$ cat config.mk
export PLATFORM = asap7
export DESIGN_NAME = ex_muldiv_iter
export DESIGN_NICKNAME = d
export VERILOG_FILES = /design/src/rtl/ex_muldiv_iter.sv
export SDC_FILE = /design/constraint.sdc
export NUM_CORES = 1
export LEC_CHECK = 0
export ABC_AREA = 1
export BUFFER_PORTS_ARGS = -buffer_cell BUFx4_ASAP7_75t_R
export CAP_MARGIN = 40
export CORE_AREA = 1 1 15.5 15.7
export CORNER = BC
export DETAILED_ROUTE_END_ITERATION = 10
export DIE_AREA = 0 0 16.5 16.7
export MAX_ROUTING_LAYER = M5
export PLACE_DENSITY = 0.88
export SYNTH_ARGS = -nofsm -noshare
export SYNTH_HDL_FRONTEND = slang
export SYNTH_SLANG_ARGS = --single-unit
$ cat constraint.sdc
# times in ps, capacitances in fF
create_clock -name clk -period 1131 [get_ports clk]
set_input_delay 226.2 -clock clk [delete_from_list [all_inputs] [get_ports clk]]
set_output_delay 226.2 -clock clk [all_outputs]
set_load 5 [all_outputs]
$ cat src/rtl/ex_muldiv_iter.sv
// ex_muldiv_iter: iterative shift-add multiplier / restoring divider for EX; define MULDIV_EARLY_OUT_EN for multiply early-out
module ex_muldiv_iter #(
  parameter int WIDTH = 16,
  parameter int CNT_W = $clog2(WIDTH) + 1
) (
  input  logic             clk,
  input  logic             rst_n,
  input  logic             start,
  input  logic [1:0]       op,
  input  logic             sign,
  input  logic [WIDTH-1:0] op_a,
  input  logic [WIDTH-1:0] op_b,
  input  logic             flush,
  output logic             busy,
  output logic             done,
  output logic [WIDTH-1:0] result,
  output logic             div_zero
);
  typedef enum logic [1:0] {IDLE, CALC, DONE} state_t;
  localparam logic [CNT_W-1:0] LAST = CNT_W'(WIDTH - 1);
  state_t state_q, state_d;
  logic [CNT_W-1:0] cnt_q, cnt_d;
  logic [1:0] op_q, op_d;
  logic neg_q, neg_d, nrem_q, nrem_d, div_zero_q, div_zero_d;
  logic [WIDTH-1:0] a_q, a_d, result_q, result_d;
  logic [2*WIDTH-1:0] acc_q, acc_d;
  logic a_neg, b_neg, finish, accept, dz_start;
  logic [WIDTH-1:0] mag_a, mag_b, fin_res;
  logic [WIDTH:0] sum, trial, diff;
  logic [2*WIDTH-1:0] mul_nx, div_nx, step, fin_acc, prod;
  // operand conditioning, one iteration step and final sign correction
  always_comb begin
    a_neg = sign & op_a[WIDTH-1];
    b_neg = sign & op_b[WIDTH-1];
    mag_a = a_neg ? -op_a : op_a;
    mag_b = b_neg ? -op_b : op_b;
    accept = ~flush & (state_q == IDLE) & start;
    dz_start = op[1] & (op_b == '0);
    sum = {1'b0, acc_q[2*WIDTH-1:WIDTH]} + (acc_q[0] ? {1'b0, a_q} : '0);
    mul_nx = {sum, acc_q[WIDTH-1:1]};
    trial = {acc_q[2*WIDTH-1:WIDTH], acc_q[WIDTH-1]};
    diff = trial - {1'b0, a_q};
    div_nx = diff[WIDTH] ? {trial[WIDTH-1:0], acc_q[WIDTH-2:0], 1'b0}
                         : {diff[WIDTH-1:0], acc_q[WIDTH-2:0], 1'b1};
    step = op_q[1] ? div_nx : mul_nx;
`ifdef MULDIV_EARLY_OUT_EN
    finish = (cnt_q == LAST) | (~op_q[1] & ~|(mul_nx[WIDTH-1:0] & ({WIDTH{1'b1}} >> (cnt_q + 1'b1))));
    fin_acc = op_q[1] ? step : mul_nx >> (LAST - cnt_q);
`else
    finish = cnt_q == LAST;
    fin_acc = step;
`endif
    prod = neg_q ? -fin_acc : fin_acc;
    fin_res = ~op_q[1] ? (op_q[0] ? prod[2*WIDTH-1:WIDTH] : prod[WIDTH-1:0])
            : op_q[0] ? (nrem_q ? -fin_acc[2*WIDTH-1:WIDTH] : fin_acc[2*WIDTH-1:WIDTH])
            : (neg_q ? -fin_acc[WIDTH-1:0] : fin_acc[WIDTH-1:0]);
  end
  // next state: flush beats start and completion
  always_comb begin
    state_d = flush ? IDLE
            : state_q == IDLE ? (start ? (dz_start ? DONE : CALC) : IDLE)
            : state_q == CALC ? (finish ? DONE : CALC)
            : IDLE;
  end
  // datapath register updates: capture on accept, iterate in CALC, load result on completion
  always_comb begin
    cnt_d = cnt_q;
    op_d = op_q;
    neg_d = neg_q;
    nrem_d = nrem_q;
    a_d = a_q;
    acc_d = acc_q;
    result_d = result_q;
    div_zero_d = div_zero_q;
    if (accept) begin
      cnt_d = '0;
      op_d = op;
      neg_d = a_neg ^ b_neg;
      nrem_d = a_neg;
      a_d = op[1] ? mag_b : mag_a;
      acc_d = {{WIDTH{1'b0}}, op[1] ? mag_a : mag_b};
      result_d = dz_start ? (op[0] ? op_a : '1) : result_q;
      div_zero_d = dz_start ? 1'b1 : div_zero_q;
    end else if (~flush & (state_q == CALC)) begin
      cnt_d = cnt_q + 1'b1;
      acc_d = step;
      result_d = finish ? fin_res : result_q;
      div_zero_d = finish ? 1'b0 : div_zero_q;
    end
  end
  // outputs: a flushed DONE cycle does not count as completion
  always_comb begin
    busy = state_q == CALC;
    done = (state_q == DONE) & ~flush;
    result = result_q;
    div_zero = div_zero_q;
  end
  // state register
  always_ff @(posedge clk or negedge rst_n) begin
    if (!rst_n) state_q <= IDLE;
    else state_q <= state_d;
  end
  // datapath registers
  always_ff @(posedge clk or negedge rst_n) begin
    if (!rst_n) begin
      cnt_q <= '0;
      op_q <= '0;
      neg_q <= 1'b0;
      nrem_q <= 1'b0;
      a_q <= '0;
      acc_q <= '0;
      result_q <= '0;
      div_zero_q <= 1'b0;
    end else begin
      cnt_q <= cnt_d;
      op_q <= op_d;
      neg_q <= neg_d;
      nrem_q <= nrem_d;
      a_q <= a_d;
      acc_q <= acc_d;
      result_q <= result_d;
      div_zero_q <= div_zero_d;
    end
  end
endmodule

$ cat asap7_excerpts/config.mk
# Some lines of asap7/config.mk
# The design's config.mk overrides what is set with ?=.
export DONT_USE_CELLS          = *x1p*_ASAP7* *xp*_ASAP7*
export DONT_USE_CELLS          += SDF* ICG*
export IO_PLACER_H             ?= M4
export IO_PLACER_V             ?= M5
export MIN_ROUTING_LAYER       ?= M2
export MIN_CLK_ROUTING_LAYER   ?= M4
export MAX_ROUTING_LAYER       ?= M7
$ cat asap7_excerpts/tech.lef
# Some lines of asap7/lef/asap7_tech_1x_201209.lef
LAYER M2
  TYPE ROUTING ;
  DIRECTION HORIZONTAL ;
  WIDTH 0.018 ;
  PITCH 0.045 0.036 ;
END M2
LAYER M3
  TYPE ROUTING ;
  DIRECTION VERTICAL ;
  PITCH 0.036 ;
  WIDTH 0.018 ;
END M3
LAYER M4
  TYPE ROUTING ;
  DIRECTION HORIZONTAL ;
  PITCH 0.048 ;
  WIDTH 0.024 ;
END M4
LAYER M5
  TYPE ROUTING ;
  DIRECTION VERTICAL ;
  PITCH 0.048 ;
  WIDTH 0.024 ;
END M5
LAYER M6
  TYPE ROUTING ;
  DIRECTION HORIZONTAL ;
  PITCH 0.064 ;
  WIDTH 0.032 ;
END M6
LAYER M7
  TYPE ROUTING ;
  DIRECTION VERTICAL ;
  PITCH 0.064 ;
  WIDTH 0.032 ;
  TYPE ROUTING ;
  DIRECTION VERTICAL ;
END M7
# Some lines of asap7/lef/asap7sc7p5t_28_R_1x_220121a.lef
SITE asap7sc7p5t
  CLASS CORE ;
  SIZE 0.054 BY 0.270 ;
END asap7sc7p5t
$ cat asap7_excerpts/setRC.tcl
# Some lines of asap7/setRC.tcl
# Resistance in kohm and capacitance in fF, per um of wire. Final timing uses extracted values instead.
set_layer_rc -layer M2 -resistance 4.62311E-02 -capacitance 1.84542E-01
set_layer_rc -layer M3 -resistance 3.63251E-02 -capacitance 1.53955E-01
set_layer_rc -layer M4 -resistance 2.03083E-02 -capacitance 1.89434E-01
set_layer_rc -layer M5 -resistance 1.93005E-02 -capacitance 1.71593E-01
set_layer_rc -layer M6 -resistance 1.18619E-02 -capacitance 1.76146E-01
set_layer_rc -layer M7 -resistance 1.25311E-02 -capacitance 1.47030E-01
set_wire_rc -signal -resistance 3.23151E-02 -capacitance 1.73323E-01
set_wire_rc -clock -resistance 5.13971E-02 -capacitance 1.44549E-01
$ cat asap7_excerpts/cells.lib
/* An excerpt, not the whole library; the values are those that the flow read. Cells: for some kinds
   of gate, the type with the most total area after synthesis of the first run. It also covers part
   of the worst setup path after layout of the first run. Some of that path's arcs have their delay
   table, in full. Of an arc's conditions, only those that set its delay on the path are kept. All
   files have the units and conditions of the first. Other cells, attributes and tables are omitted.
   */
/* asap7/lib/NLDM/asap7sc7p5t_AO_RVT_FF_nldm_211120.lib.gz */
library (asap7sc7p5t_AO_RVT_FF_nldm_211120) {
  delay_model : table_lookup;
  capacitive_load_unit (1,ff);
  leakage_power_unit : "1pW";
  time_unit : "1ps";
  voltage_unit : "1V";
  nom_temperature : 0;
  nom_voltage : 0.77;
  operating_conditions (PVT_0P77V_0C) {
    process : 1;
    temperature : 0;
    voltage : 0.77;
  }
  lu_table_template (delay_template_7x7_x1) {
    variable_1 : input_net_transition;
    variable_2 : total_output_net_capacitance;
  }
  cell (AO21x1_ASAP7_75t_R) {
    area : 0.08748;
    pin (Y) {
      direction : output;
      function : "(A1 * A2) + (B)";
      timing () {
        related_pin : "B";
        timing_sense : positive_unate;
        timing_type : combinational;
        when : "(!A1 * A2)";
        cell_fall (delay_template_7x7_x1) {
          index_1 ("5, 10, 20, 40, 80, 160, 320");
          index_2 ("0.72, 1.44, 2.88, 5.76, 11.52, 23.04, 46.08");
          values ( \
            "14.9859, 17.1689, 20.9613, 27.8794, 41.2786, 67.9014, 121.083", \
            "16.1007, 18.2854, 22.0666, 28.9953, 42.4014, 69.0261, 122.209", \
            "18.1893, 20.3957, 24.1997, 31.1317, 44.5267, 71.1549, 124.335", \
            "21.4145, 23.7052, 27.5874, 34.5734, 48.0512, 74.688, 127.859", \
            "26.231, 28.6314, 32.6428, 39.769, 53.2913, 80.0352, 133.199", \
            "33.7709, 36.3984, 40.5847, 47.8101, 61.3779, 88.0961, 141.433", \
            "45.2899, 48.1824, 52.787, 60.49, 74.245, 101.124, 154.347" \
          );
        }
      }
    }
    pin (A1) {
      direction : input;
      capacitance : 0.620008;
    }
    pin (A2) {
      direction : input;
      capacitance : 0.634173;
    }
    pin (B) {
      direction : input;
      capacitance : 0.634463;
    }
  }
  cell (AOI21x1_ASAP7_75t_R) {
    area : 0.11664;
    leakage_power () {
      value : 80.7926;
    }
    pin (Y) {
      direction : output;
      function : "(!A1 * !B) + (!A2 * !B)";
    }
    pin (A1) {
      direction : input;
      capacitance : 1.23979;
    }
    pin (A2) {
      direction : input;
      capacitance : 1.08977;
    }
    pin (B) {
      direction : input;
      capacitance : 1.24162;
    }
  }
}
/* asap7/lib/NLDM/asap7sc7p5t_INVBUF_RVT_FF_nldm_220122.lib.gz */
library (asap7sc7p5t_INVBUF_RVT_FF_nldm_211120) {
  lu_table_template (delay_template_7x7_x1) {
    variable_1 : input_net_transition;
    variable_2 : total_output_net_capacitance;
  }
  cell (BUFx4_ASAP7_75t_R) {
    area : 0.10206;
    pin (Y) {
      direction : output;
      function : "A";
      timing () {
        related_pin : "A";
        timing_sense : positive_unate;
        timing_type : combinational;
        cell_fall (delay_template_7x7_x1) {
          index_1 ("5, 10, 20, 40, 80, 160, 320");
          index_2 ("2.88, 5.76, 11.52, 23.04, 46.08, 92.16, 184.32");
          values ( \
            "18.9473, 21.5124, 25.7711, 33.1743, 46.9534, 73.9535, 127.789", \
            "20.4529, 23.065, 27.3391, 34.754, 48.5328, 75.5265, 129.343", \
            "23.9217, 26.5185, 30.7907, 38.1769, 51.9492, 78.9506, 132.736", \
            "30.1347, 32.7855, 37.0947, 44.4477, 58.1987, 85.1778, 138.958", \
            "38.9961, 41.8456, 46.309, 53.9355, 67.826, 94.7909, 148.461", \
            "51.3636, 54.4924, 59.4302, 67.4496, 81.4959, 108.576, 162.229", \
            "68.7158, 72.2414, 77.7109, 86.2596, 100.606, 127.462, 180.908" \
          );
        }
      }
    }
    pin (A) {
      direction : input;
      capacitance : 0.581966;
    }
  }
  cell (INVx1_ASAP7_75t_R) {
    area : 0.04374;
    pin (Y) {
      direction : output;
      function : "!A";
      timing () {
        related_pin : "A";
        timing_sense : negative_unate;
        timing_type : combinational;
        cell_fall (delay_template_7x7_x1) {
          index_1 ("5, 10, 20, 40, 80, 160, 320");
          index_2 ("0.72, 1.44, 2.88, 5.76, 11.52, 23.04, 46.08");
          values ( \
            "4.69356, 6.37879, 9.72935, 16.3992, 29.7051, 56.2699, 109.458", \
            "5.91043, 7.93671, 11.3697, 17.9746, 31.2557, 57.8164, 110.967", \
            "7.4414, 10.1602, 14.3589, 21.2492, 34.4354, 61.0358, 114.182", \
            "9.35102, 13.0167, 18.6943, 27.2499, 40.9069, 67.4718, 120.526", \
            "11.6061, 16.525, 24.021, 35.6269, 53.035, 80.1167, 133.667", \
            "14.0438, 20.6049, 30.6629, 45.8437, 69.4384, 104.651, 159.314", \
            "15.9662, 24.7547, 38.2493, 58.9832, 90.5531, 137.12, 207.424" \
          );
        }
      }
    }
    pin (A) {
      direction : input;
      capacitance : 0.683716;
    }
  }
}
/* asap7/lib/NLDM/asap7sc7p5t_OA_RVT_FF_nldm_211120.lib.gz */
library (asap7sc7p5t_OA_RVT_FF_nldm_211120) {
  cell (OAI21x1_ASAP7_75t_R) {
    area : 0.11664;
    leakage_power () {
      value : 91.5746;
    }
    pin (Y) {
      direction : output;
      function : "(!A1 * !A2) + (!B)";
    }
    pin (A1) {
      direction : input;
      capacitance : 1.23921;
    }
    pin (A2) {
      direction : input;
      capacitance : 1.07892;
    }
    pin (B) {
      direction : input;
      capacitance : 1.37889;
    }
  }
}
/* asap7/lib/NLDM/asap7sc7p5t_SIMPLE_RVT_FF_nldm_211120.lib.gz */
library (asap7sc7p5t_SIMPLE_RVT_FF_nldm_250407) {
  cell (NAND2x1_ASAP7_75t_R) {
    area : 0.08748;
    cell_leakage_power : 73.0228;
    leakage_power () {
      value : 73.0228;
    }
    pin (Y) {
      direction : output;
      function : "(!A) + (!B)";
    }
    pin (A) {
      direction : input;
      capacitance : 1.07898;
    }
    pin (B) {
      direction : input;
      capacitance : 1.08055;
    }
  }
  cell (NOR2x1_ASAP7_75t_R) {
    area : 0.08748;
    cell_leakage_power : 45.8729;
    leakage_power () {
      value : 45.8729;
    }
    pin (Y) {
      direction : output;
      function : "(!A * !B)";
    }
    pin (A) {
      direction : input;
      capacitance : 1.08944;
    }
    pin (B) {
      direction : input;
      capacitance : 1.10419;
    }
  }
}
/* asap7/lib/NLDM/asap7sc7p5t_SEQ_RVT_FF_nldm_220123.lib */
library (asap7sc7p5t_SEQ_RVT_FF_nldm_220123) {
  cell (DFFASRHQNx1_ASAP7_75t_R) {
    area : 0.37908;
    leakage_power () {
      value : 190.671;
    }
    pin (QN) {
      direction : output;
      function : "IQN";
    }
    pin (CLK) {
      direction : input;
      capacitance : 0.503152;
    }
    pin (D) {
      direction : input;
      capacitance : 0.623429;
    }
    pin (RESETN) {
      direction : input;
      capacitance : 0.802909;
    }
    pin (SETN) {
      direction : input;
      capacitance : 1.16446;
    }
    ff (IQN,IQNN) {
      clear : "!SETN";
      clocked_on : "CLK";
      next_state : "!D";
      preset : "!RESETN";
    }
  }
}
; ---- Word-level counts from Yosys, hierarchy flattened
; Cells that the tools add are included.
[totals]
reg_bits = 76
latchBits = 0
ramBits = 0
rom_bits = 0
out_inout_bits = 19
memories = 0
[classes]
add_sub_neg = 8
mul = 0
div_mod_pow = 0
order_cmp = 0
n_eq_ne = 4
shift = 0
n_mux = 32
n_bitwise = 9
reduce_logical = 5
[ops]
columns = cell, n
row1 = 16-bit 2-to-1 mux, 15
row2 = 32-bit 2-to-1 mux, 5
row3 = 16-bit negator, 4
row4 = 32-bit negator, 1
row5 = 16-bit by 16-bit adder with 17-bit output, 1
row6 = 17-bit by 16-bit subtractor with 17-bit output, 1
row7 = 16-bit logical NOT, 1
row8 = 2-bit 2-to-1 mux, 6
row9 = 5-bit 2-to-1 mux, 2
row10 = 1-bit bitwise AND, 7
row11 = "5-bit by 1-bit adder with 5-bit output, second input constant", 1
row12 = "5-bit by 4-bit equality test with 1-bit output, second input constant", 1
row13 = 1-bit 2-to-1 mux, 4
row14 = 2-bit nonzero test, 2
row15 = 3-bit AND reduction, 1
row16 = "2-bit by 1-bit equality test with 1-bit output, second input constant", 1
row17 = "2-bit equality test, second input constant", 1
row18 = 2-bit logical NOT, 1
row19 = "2-bit by 1-bit != test with 1-bit output, second input constant", 1
row20 = 1-bit inverter, 1
row21 = 1-bit XOR, 1

; ---- Longest topological paths before layout
; Gate-level depths: netlist of the first run.
[logic_depth]
ltp_word = 10
depth_mapped = 23
ltp_nobuf = 21

; ---- Worst setup path after synthesis of the first run
; Ideal clock, no wire load.
[synth_path]
kind = in2out
from = input flush
to = output done
arrival_time_ps = 297.0
slack_ps = 607.8
cell_stages = 3
path_cell_list = INVx1 -> BUFx2 -> AND3x1
[synth_between]
elab_chain_len = 2
[synth_lines]
columns = element, line_no
row1 = from (decl), 13  ; input logic flush,
row2 = 1-bit inverter, 94  ; done = (state_q == DONE) & ~flush;
row3 = 1-bit bitwise AND, 94
row4 = to (decl), 15  ; output logic done,
; No other way between the ends.

; ---- Final worst setup path of the first run
[layout_path]
from = input op_b[0]
to = register result_q[13], in the netlist result[13]
[layout_between]
elab_chain_len = 4
[layout_lines]
columns = element, line_no
row1 = from (decl), 12  ; input logic [WIDTH-1:0] op_b,
row2 = 16-bit logical NOT, 38  ; dz_start = op[1] & (op_b == '0);
row3 = 1-bit bitwise AND, 38
row4 = 2-bit by 1-bit != test with 1-bit output (no source line), --
row5 = 3-bit AND reduction (no source line), --
row6 = to (signal assigned), 121  ; result_q <= result_d;
row7 = to (decl), 25  ; logic [WIDTH-1:0] a_q, a_d, result_q, result_d;
; No other way between the ends.
; A chain may end at the register's enable or synchronous reset.

; ---- Use of the excerpt's cells after synthesis of the first run
[synth_cells_by_type]
columns = cell, n, area_um2
row1 = DFFASRHQNx1, 76, 28.810
row2 = NAND2x1, 170, 14.872
row3 = NOR2x1, 161, 14.084
row4 = AOI21x1, 105, 12.247
row5 = OAI21x1, 95, 11.081
row6 = INVx1, 183, 8.004
row7 = AO21x1, 65, 5.686
row8 = types not in the excerpt (34), 376, 44.498
row9 = all cells, 1231, 139.283

; ---- Cell delays on the worst setup path of the routed design of the first run
; Loads are pin plus wire capacitance. Wire resistance can move a delay away from a plain table lookup.
[layout_path_start]
kind = in2reg
input_arrival_ps = 226.2
[layout_path_arcs]
columns = cell, arc, edge_in_out, wire_delay_in_ps, input_slew_ps, load_cap_fF, cell_delay_ps, t_out_ps
row1 = BUFx4, A -> Y, fall -> fall, 0.0, 0.1, 3.96, 18.3, 244.5
row2 = OR4x1, B -> Y, fall -> fall, 0.2, 10.9, 2.99, 32.6, 277.3
row3 = OR5x1, B -> Y, fall -> fall, 0.2, 21.8, 2.54, 38.0, 315.5
row4 = NOR2x1, B -> Y, fall -> rise, 0.3, 21.5, 2.73, 16.1, 332.0
row5 = AND4x1, A -> Y, rise -> rise, 0.2, 22.0, 2.74, 30.3, 362.4
row6 = AND3x1, A -> Y, rise -> rise, 0.3, 22.7, 2.32, 25.6, 388.3
row7 = NAND2x1, B -> Y, rise -> fall, 0.1, 18.8, 0.71, 7.3, 395.8
row8 = INVx1, A -> Y, fall -> rise, 0.0, 9.0, 1.46, 8.4, 404.2
row9 = AND3x1, A -> Y, rise -> rise, 0.1, 11.2, 3.03, 24.9, 429.3
row10 = NAND2x1, B -> Y, rise -> fall, 0.4, 22.7, 2.66, 13.6, 443.3
row11 = NAND2x1, B -> Y, fall -> rise, 0.2, 29.3, 13.32, 47.7, 491.2
row12 = INVx1, A -> Y, rise -> fall, 1.2, 88.2, 24.97, 82.7, 575.0
row13 = AO21x1, B -> Y, fall -> fall, 9.1, 145.8, 1.58, 35.4, 619.5
row14 = OAI21x1, A1 -> Y, fall -> rise, 0.2, 13.9, 0.67, 9.9, 629.6
[layout_path_end]
arrival_time_ps = 629.6
required_ps = 1167.4
slack_ps = 537.7

==> flow_summary.ini, run 1 <==
[final_layout]
layout_common_cells = INVx1 (183), NAND2x1 (170), NOR2x1 (161), AOI21x1 (105), OAI21x1 (95)
final_common_cell = INVx1
fillers = 1115
layout-drive-gt1-share = 0.2006
area.growth.synth_to_final_pct = 7.495
fin_nets = 1367
diodes = 0

[power_and_ir_drop]
p_sw_w = 0.0006236
pwr-share-comb = 0.791
p_total_w = 0.001119
p_sw_frac = 0.5572
ir_worst_vdd_mv = 2.222
p_int_w = 0.0004954
pwr-share-seq = 0.139
pwr_density_cell_nw_per_um2 = 7474
p_clk_frac = 0.070
p_leak_nw = 86.08

[timing]
hold_viol = 0
skew_ps = 3.810
slew_viol_final = 0
max_slew.worst_pin.slew_ps = 204.5
rsz0062_at_grt = false
fmax_ghz = 1.686
tns_ps = 0
min_period_ps = 593.3
period_share = 0.5245
setup_viol = 0
maxSlewHeadroom = 0.3610

[synth]
synth_cell_types = 41
yosys.area.top_type_share = 0.2068
synth_area_leaders = DFFASRHQNx1 (21%), NAND2x1 (11%), NOR2x1 (10%)
netlist_instances = 1231
syn_area_um2 = 139.3
synth_largest_area_cell = DFFASRHQNx1
synth_seq_cells = 76
synth_ff_type = DFFASRHQNx1
async_reset_ff_frac = 1.000
ys_seq_area_frac = 0.2068
synth_warnings = 1
syn_area_per_cell_um2 = 0.1131

[drt]
dr_wl_m4_um = 451
antenna_left = 0
drtIter0Drc = 271
drc_errors = 0
routed_wl_um = 3219
wire_per_inst_um = 2.237
num_vias = 11080
wl_m3_um = 1663
viasPerCell = 7.702
wl_m2_um = 1044
dr.pass1.iters = 4

[die]
design.core.area_um2 = 211.0
initial_core_util = 0.6601
die_y_um = 16.70
ios = 58
fp-row-count = 54
die_x_um = 16.50
design.die.area_um2 = 275.6

[critical_path]
crit_type = input pin to register
cp.arrival_ps = 630
r2r_slack_ps = 658
critPathMaxFanout = 24
start_kind = input pin
cp-endpoint = result[13]
cp-startpoint = op_b[0]
r2r_end = result[4]
r2r_start = acc_q[15]
required_ps = 1167
rr_worst_depth = 18
end_kind = register

[clocking]
clock_latency_ps = 50
cts_tree = built
cts_setup_buffers = 0
hold_buffers = 0
clock-sinks = 76
cts.root.buffer_cell = BUFx4
htree_levels = 3
cts_made_buffers = 9
clk_pin_slew_ps = 19
clockBufferDepth = 2
cts_resized = 0

[hold_path]
worstHoldStart = div_zero
hp-class = register to register

[global_routing]
grt_pass1_wl_um = 4996
grt_usage = 0.1853
grt_start_max_net_pins = 77
grt_pass1_vias = 9792
grt-ovfl-total = 0

[placement]
hpwl_um = 2551
place.gp.congestion = 0.6909
io_buffer_count = 57

[flow_run]
drv_cap = 0

[outcome]
outcome = completed
through the flow:
step | worst slack (ps) | instances | area (µm²) | util | hold slack (ps)
finish | 537.7 | 1439 | 149.7 | 0.7096 | 38.63
global route | 526.5 | 1439 | 149.7 | 0.7096 | 40.15
CTS | 543.2 | 1438 | 149.5 | 0.7086 | 38.96
detailed placement | 492.0 | 1422 | 147.6 | 0.6993 | 38.75
global placement | 499.3 | 1419 | 146.8 | 0.6956 | 38.96
floorplan | 607.8 | 1306 | 142.6 | - | 36.99
worst min-delay path by stage:
stage                     to  cells after the start
floorplan           div_zero                      1
global placement    cnt_q[2]                      1
finish              div_zero                      1
global route        div_zero                      1
detailed placement  div_zero                      1
CTS                 div_zero                      1
critical path, stage by stage:
cell and delay [ps]:
BUFx4 18, OR4x1 33, OR5x1 38, NOR2x1 16
AND4x1 30, AND3x1 26, NAND2x1 7, INVx1 8
AND3x1 25, NAND2x1 14, NAND2x1 48, INVx1 83
AO21x1 35, OAI21x1 10
metal layers:
| layer | global-route usage | up-vias | part of all wire |
|---|---|---|---|
| M7 | - | - | 0 |
| M6 | - | 0 | 0 |
| M5 | 0.02533 | 0 | 0.019 |
| M4 | 0.03636 | 65 | 0.14 |
| M3 | 0.3012 | 894 | 0.52 |
| M2 | 0.3278 | 5993 | 0.32 |
| M1 | - | 4131 | - |
kinds of logic after synthesis:
family	share of synthesized area
DFF	0.2068
xor gates and xnor gates	0.09138
and+or+nand+nor	0.2957
buffers and inverters	0.09683
other	0.0003140
adders and majority gates	0.003873
AOI/OAI and AO/OA	0.3050
sequential cells by signal, indices dropped and copies added (netlist names):
register and cells:
acc_q 32, a_q 16, result 16, cnt_q 5, op_q 2, state_q 2
div_zero 1, neg_q 1, nrem_q 1
layout make-up:
| class | count | area (µm²) | area share |
|---|---|---|---|
| Inverter | 193 | 8.631 | 0.05765 |
| Multi-Input combinational cell | 908 | 96.94 | 0.6475 |
| Sequential cell | 76 | 28.81 | 0.1924 |
| Clock buffer | 13 | 1.677 | 0.01120 |
| Tap cell | 108 | 3.149 | 0.02103 |
| Timing Repair Buffer | 62 | 6.896 | 0.04606 |
| Clock inverter | 3 | 0.2916 | 0.001948 |
| Tie cell | 76 | 3.324 | 0.02220 |
cells in the mapped netlist, types with 3 or more instances:
library cell / n
XOR2x1: 3
INVx2: 8
AND3x1: 35
NAND3x1: 8
XOR2x2: 61
DFFASRHQNx1: 76
OR2x2: 5
NAND2x1: 170
XNOR2x2: 14
NAND2x2: 4
OR3x1: 5
INVx1: 183
AO21x1: 65
AND2x2: 41
BUFx2: 39
OAI21x1: 95
AOI21x1: 105
NOR3x1: 6
BUFx3: 4
AO221x1: 34
OA21x2: 44
NOR2x1: 161
OR5x1: 3
AND4x1: 3
NOR2x2: 7
AO32x1: 25
BUFx6f: 7
power groups by stage:
stage	Combinational [W]	Clock, W	Sequential (W)
after floorplan	0.000825	0	0.000139
after global placement	0.000859	0	0.000161
after detailed placement	0.000869	0	0.000161
after CTS	0.000871	0.0000781	0.000159
after global routing	0.000913	0.0000809	0.000158
final	0.000885	0.0000785	0.000156
Power figures use the tool's default switching activity.
==> run 2: changes to the inputs <==
- ABC_AREA: 1 -> 0
- CORE_AREA: 1 1 15.5 15.7 -> 1 1 15.8 16
- DIE_AREA: 0 0 16.5 16.7 -> 0 0 16.8 17
- PLACE_DENSITY: 0.88 -> 0.83
- clock period: 1131 -> 550 ps (I/O delays scaled with it)
==> run 2 against run 1 <==
Effect of this change:
- die area up 3.6%
- cell count down 11%
- synthesized area down 3.1%
- critical path type is now register to register
- critical endpoint is now result[15]
- largest cell class unchanged
==> flow_summary.ini, run 2 <==
[clocking]
clockBufferDepth = 2
cts_tree = built
clk_pin_slew_ps = 21
clock_latency_ps = 51
htree_levels = 3
clock-sinks = 76
hold_buffers = 0
cts_made_buffers = 9
cts_setup_buffers = 0
cts_resized = 0
cts.root.buffer_cell = BUFx4

[critical_path]
required_ps = 586
cp.arrival_ps = 539
end_kind = register
r2r_slack_ps = 47
cp-startpoint = a_q[0]
critPathMaxFanout = 12
r2r_start = a_q[0]
r2r_end = result[15]
rr_worst_depth = 16
start_kind = register
crit_type = register to register

[placement]
hpwl_um = 2378
place.gp.congestion = 0.6707
io_buffer_count = 57
placed_cell_area_um2 = 141.5
placed_cells = 1260

[drt]
wl_m3_um = 1620
drc_errors = 0
dr.pass1.iters = 4
num_vias = 10550
dr_wl_m4_um = 380
viasPerCell = 8.264
drtIter0Drc = 332
routed_wl_um = 3119
wire_per_inst_um = 2.444
wl_m2_um = 1057
antenna_left = 0

[die]
design.die.area_um2 = 285.6
ios = 58
initial_core_util = 0.6165
design.core.area_um2 = 218.9
die_x_um = 16.80
fp-row-count = 55
die_y_um = 17

[final_layout]
largest_reg_flops = 32
layout-drive-gt1-share = 0.3859
fillers = 1189
largest-register = acc_q
utilization = 0.6563
layout_common_cells = AO21x1 (118), DFFASRHQNx1 (76), TIEHIx1 (76), AND2x2 (75), INVx1 (75)
fin_area_um2 = 143.7
final_common_cell = AO21x1
area.growth.synth_to_final_pct = 6.460
diodes = 0
stdcell_count = 1276
fin_nets = 1202

[global_routing]
grt_usage = 0.1734
grt-busiest-layer = M2
grt_pass1_vias = 9370
grtUsagem2 = 0.3093
grt_use_m4 = 0.02819
grt_pass1_wl_um = 4899
m3_usage = 0.2846
grt_start_max_net_pins = 77
grt-ovfl-total = 0

[synth]
syn_area_per_cell_um2 = 0.1233
async_reset_ff_frac = 1.000
synth_warnings = 1
synthTopCellsByCount = AO21x1 (118), DFFASRHQNx1 (76), AND2x2 (75), INVx1 (75), BUFx2 (73)
yosysMostFrequentCell = AO21x1
ys_seq_area_frac = 0.2135
synth_largest_area_cell = DFFASRHQNx1
synth_seq_cells = 76
synth_ff_type = DFFASRHQNx1
netlist_instances = 1095
syn_area_um2 = 135.0
synth_area_leaders = DFFASRHQNx1 (21%), XNOR2x2 (7.7%), AO21x1 (7.6%)
yosys.area.top_type_share = 0.2135
synth_cell_types = 50

[outcome]
outcome = completed

[hold_path]
worstHoldStart = acc_q[2]
hp-class = register to register
whs_path_depth = 1
hold-path-endpoint = acc_q[2]

[timing]
setup_viol = 0
slew_viol_final = 0
maxSlewHeadroom = 0.2449
hold_viol = 0
skew_ps = 4.821
period_share = 0.9148
tns_ps = 0
min_period_ps = 503.2
rsz0062_at_grt = false
max_slew.worst_pin.slew_ps = 241.6
fmax_ghz = 1.987

[power_and_ir_drop]
pwr_density_cell_nw_per_um2 = 13740
p_total_w = 0.001974
p_leak_nw = 88.92
ir_worst_vdd_mv = 3.901

[flow_run]
drv_cap = 0
-- run 2: where the power goes --
group          leakage [nW]  switching [W]  internal (W)
sequential             8.36       0.000130      0.000237
clock                  1.22      0.0000911     0.0000494
combinational          79.4       0.000702      0.000766
-- run 2: final cells by class --
type / instances / area [µm²] / area share
Multi-Input combinational cell: 845 / 94.92 / 0.6606
Tap cell: 110 / 3.208 / 0.02232
Tie cell: 76 / 3.324 / 0.02314
Clock buffer: 9 / 0.9185 / 0.006393
Sequential cell: 76 / 28.81 / 0.2005
Inverter: 80 / 3.601 / 0.02506
Timing Repair Buffer: 73 / 7.596 / 0.05287
Clock inverter: 7 / 1.312 / 0.009132
-- run 2: per-layer routing --
layer  up-vias  part of all wire
M7           -                 0
M6           0                 0
M5           0             0.019
M4          55              0.12
M3         776              0.52
M2        5780              0.34
M1        3934                 -
-- run 2: kinds of logic (layout without fill, tap and decap cells) --
logic type / after synthesis / in the layout / synth area share
AO/OA/AOI/OAI: 341 / 341 / 0.2957
flip-flops: 76 / 76 / 0.2135
XOR/XNOR: 113 / 113 / 0.1345
AND/OR/NAND/NOR: 372 / 372 / 0.2535
buffers and inverters: 173 / 169 / 0.08296
adder cells (fa/ha/maj): 19 / 19 / 0.01955
other: 1 / 76 / 0.0003241
-- run 2: worst max path at each step --
stage / end / depth (start not counted)
floorplan: result[15] / 19
global placement: result[14] / 15
detailed placement: result[14] / 15
CTS: result[15] / 16
global route: result[15] / 16
finish: result[15] / 16
-- run 2: critical path, cell delays in order, from the launching register on --
cell         delay (ps)
DFFASRHQNx1          61
INVx1                23
AND2x2               22
FAx1                 21
AO21x1               21
NAND2x1               7
AO32x1               39
AO21x1               40
AO21x1               47
NAND2x1              22
AO221x1              34
AND3x1               31
AND3x1               28
AO31x2               22
NOR3x1               13
OR5x1                37
AOI221x1             12
-- run 2: stage by stage --
stage / hold WS, ps / setup WS [ps]
2_1_floorplan: 38.10 / 82.12
3_5_place_dp: 40.26 / 53.02
5_1_grt: 41.90 / 30.74
4_1_cts: 40.15 / 52.15
3_3_place_gp: 40.32 / 58.82
6_report: 40.48 / 46.85
==> run 3: changes to the inputs <==
- CELL_PAD_IN_SITES_DETAIL_PLACEMENT: default -> 1
- CELL_PAD_IN_SITES_GLOBAL_PLACEMENT: default -> 2
- CORE_AREA: 1 1 15.8 16 -> 1 1 19.3 19.5
- DIE_AREA: 0 0 16.8 17 -> 0 0 20.3 20.5
- PLACE_DENSITY: 0.83 -> default
- PLACE_DENSITY_LB_ADDON: default -> 0.1
==> run 3 against run 2 <==
Effect of this change:
- non-clock buffer count increased by 1
- sequential power fell by 2%
- sequential cell count stayed put
- largest cell class unchanged
- largest power group unchanged
==> flow_summary.ini, run 3 (synthesis gave the netlist of run 2 again) <==
[critical_path]
start_kind = register
r2r_slack_ps = 43
required_ps = 587
crit_type = register to register
end_kind = register
critPathMaxFanout = 12
cp.arrival_ps = 544

[global_routing]
grt_usage = 0.1429
grt_pass1_wl_um = 5606
grt_pass1_vias = 9476
grt-ovfl-total = 0
grt_start_max_net_pins = 77

[drt]
drtIter0Drc = 231
num_vias = 10580
drc_errors = 0
dr.pass1.iters = 4
viasPerCell = 8.120
antenna_left = 0
routed_wl_um = 3766
wire_per_inst_um = 2.890

[final_layout]
fin_area_um2 = 144.3
largest_reg_flops = 32
final_common_cell = AO21x1
area.growth.synth_to_final_pct = 6.882
largest-register = acc_q
fillers = 2203
layout_common_cells = AO21x1 (118), DFFASRHQNx1 (76), TIEHIx1 (76), AND2x2 (75), INVx1 (75)
diodes = 0
fin_nets = 1203
layout-drive-gt1-share = 0.3865

[clocking]
clock_latency_ps = 51
cts_setup_buffers = 0
hold_buffers = 0
cts.root.buffer_cell = BUFx4
clock-sinks = 76
cts_resized = 0
clockBufferDepth = 2
cts_made_buffers = 9
htree_levels = 3
clk_pin_slew_ps = 23
cts_tree = built

[power_and_ir_drop]
pwr-share-comb = 0.749
pwr-share-seq = 0.179
p_leak_nw = 89.21
p_int_w = 0.001056
p_sw_w = 0.0009449
ir_worst_vdd_mv = 2.410
p_sw_frac = 0.4723
p_clk_frac = 0.072
pwr_density_cell_nw_per_um2 = 13870

[die]
initial_core_util = 0.4028
ios = 58
die_x_um = 20.30
die_y_um = 20.50
design.die.area_um2 = 416.2
fp-row-count = 68
design.core.area_um2 = 335.1

[placement]
place.gp.congestion = 0.6278
hpwl_um = 2914
io_buffer_count = 57
placed_cell_area_um2 = 142.4

[timing]
maxSlewHeadroom = 0.2480
setup_viol = 0
fmax_ghz = 1.972
skew_ps = 3.961
rsz0062_at_grt = false
period_share = 0.9222
tns_ps = 0
slew_viol_final = 0
hold_viol = 0
max_slew.worst_pin.slew_ps = 240.6
min_period_ps = 507.2

[flow_run]
drv_cap = 0

[hold_path]
hp-class = register to register

[outcome]
outcome = completed
-- run 3: changes by cell type in the layout (fill, tap and decap cells not counted) --
cell	change
BUFx3	-1
INVx5	+3
INVx3	-2
CKINVDCx5p33	-2
BUFx6f	+2
INVx4	+1
-- run 3: final timing paths --
| path | cells past startpoint | endpoint | start |
|---|---|---|---|
| min in group asynchronous | 1 | a_q[12] | rst_n |
| worst min register to register | 1 | acc_q[2] | acc_q[2] |
| worst max register to register | 16 | result[15] | a_q[0] |
| worst max-delay path | 16 | result[15] | a_q[0] |
| max in group asynchronous | 1 | a_q[5] | rst_n |
| worst min-delay path | 1 | acc_q[2] | acc_q[2] |
-- run 3: metrics by stage --
| stage | total power, W | instances | util | setup slack [ps] | hold WS, ps |
|---|---|---|---|---|---|
| after CTS | 0.002000 | 1303 | 0.4305 | 44.22 | 41.57 |
| after detailed placement | 0.001853 | 1287 | 0.4250 | 48.40 | 41.09 |
| final | 0.002001 | 1303 | 0.4305 | 42.80 | 41.49 |
| after global placement | 0.001853 | 1285 | 0.4233 | 53.35 | 40.59 |
| after floorplan | 0.001713 | 1170 | - | 82.12 | 38.10 |
| after global routing | 0.002072 | 1303 | 0.4305 | 28.96 | 43.10 |
-- run 3: power groups by stage --
stage | logic, W | registers [W] | clock network, W
detailed placement | 0.00149 | 0.000364 | 0
global placement | 0.00149 | 0.000364 | 0
global route | 0.00155 | 0.000366 | 0.000152
floorplan | 0.00144 | 0.000277 | 0
finish | 0.00150 | 0.000359 | 0.000144
CTS | 0.00150 | 0.000359 | 0.000145
-- run 3: critical path, stage by stage, from the launching register on --
cell         delay [ps]
DFFASRHQNx1          61
INVx1                23
AND2x2               22
FAx1                 21
AO21x1               21
NAND2x1               7
AO32x1               40
AO21x1               42
AO21x1               48
NAND2x1              22
AO221x1              35
AND3x1               32
AND3x1               28
AO31x2               22
NOR3x1               12
OR5x1                37
AOI221x1             11
-- run 3: area by class of cell --
cell class	count	area [µm²]	share of cell area
Tap cell	136	3.966	0.02749
Sequential cell	76	28.81	0.1997
Multi-Input combinational cell	845	94.92	0.6580
Clock inverter	7	0.9185	0.006367
Tie cell	76	3.324	0.02304
Clock buffer	9	0.9185	0.006367
Inverter	80	3.601	0.02496
Timing Repair Buffer	74	7.800	0.05407
-- run 3: metal layers --
metal | GRT usage | up-vias | routed length, µm
M1 | - | 3935 | -
M2 | 0.2708 | 6215 | 1643
M3 | 0.2311 | 404 | 1907
M4 | 0.01327 | 27 | 179
M5 | 0.01377 | 0 | 35
M6 | - | 0 | 0
M7 | - | - | 0
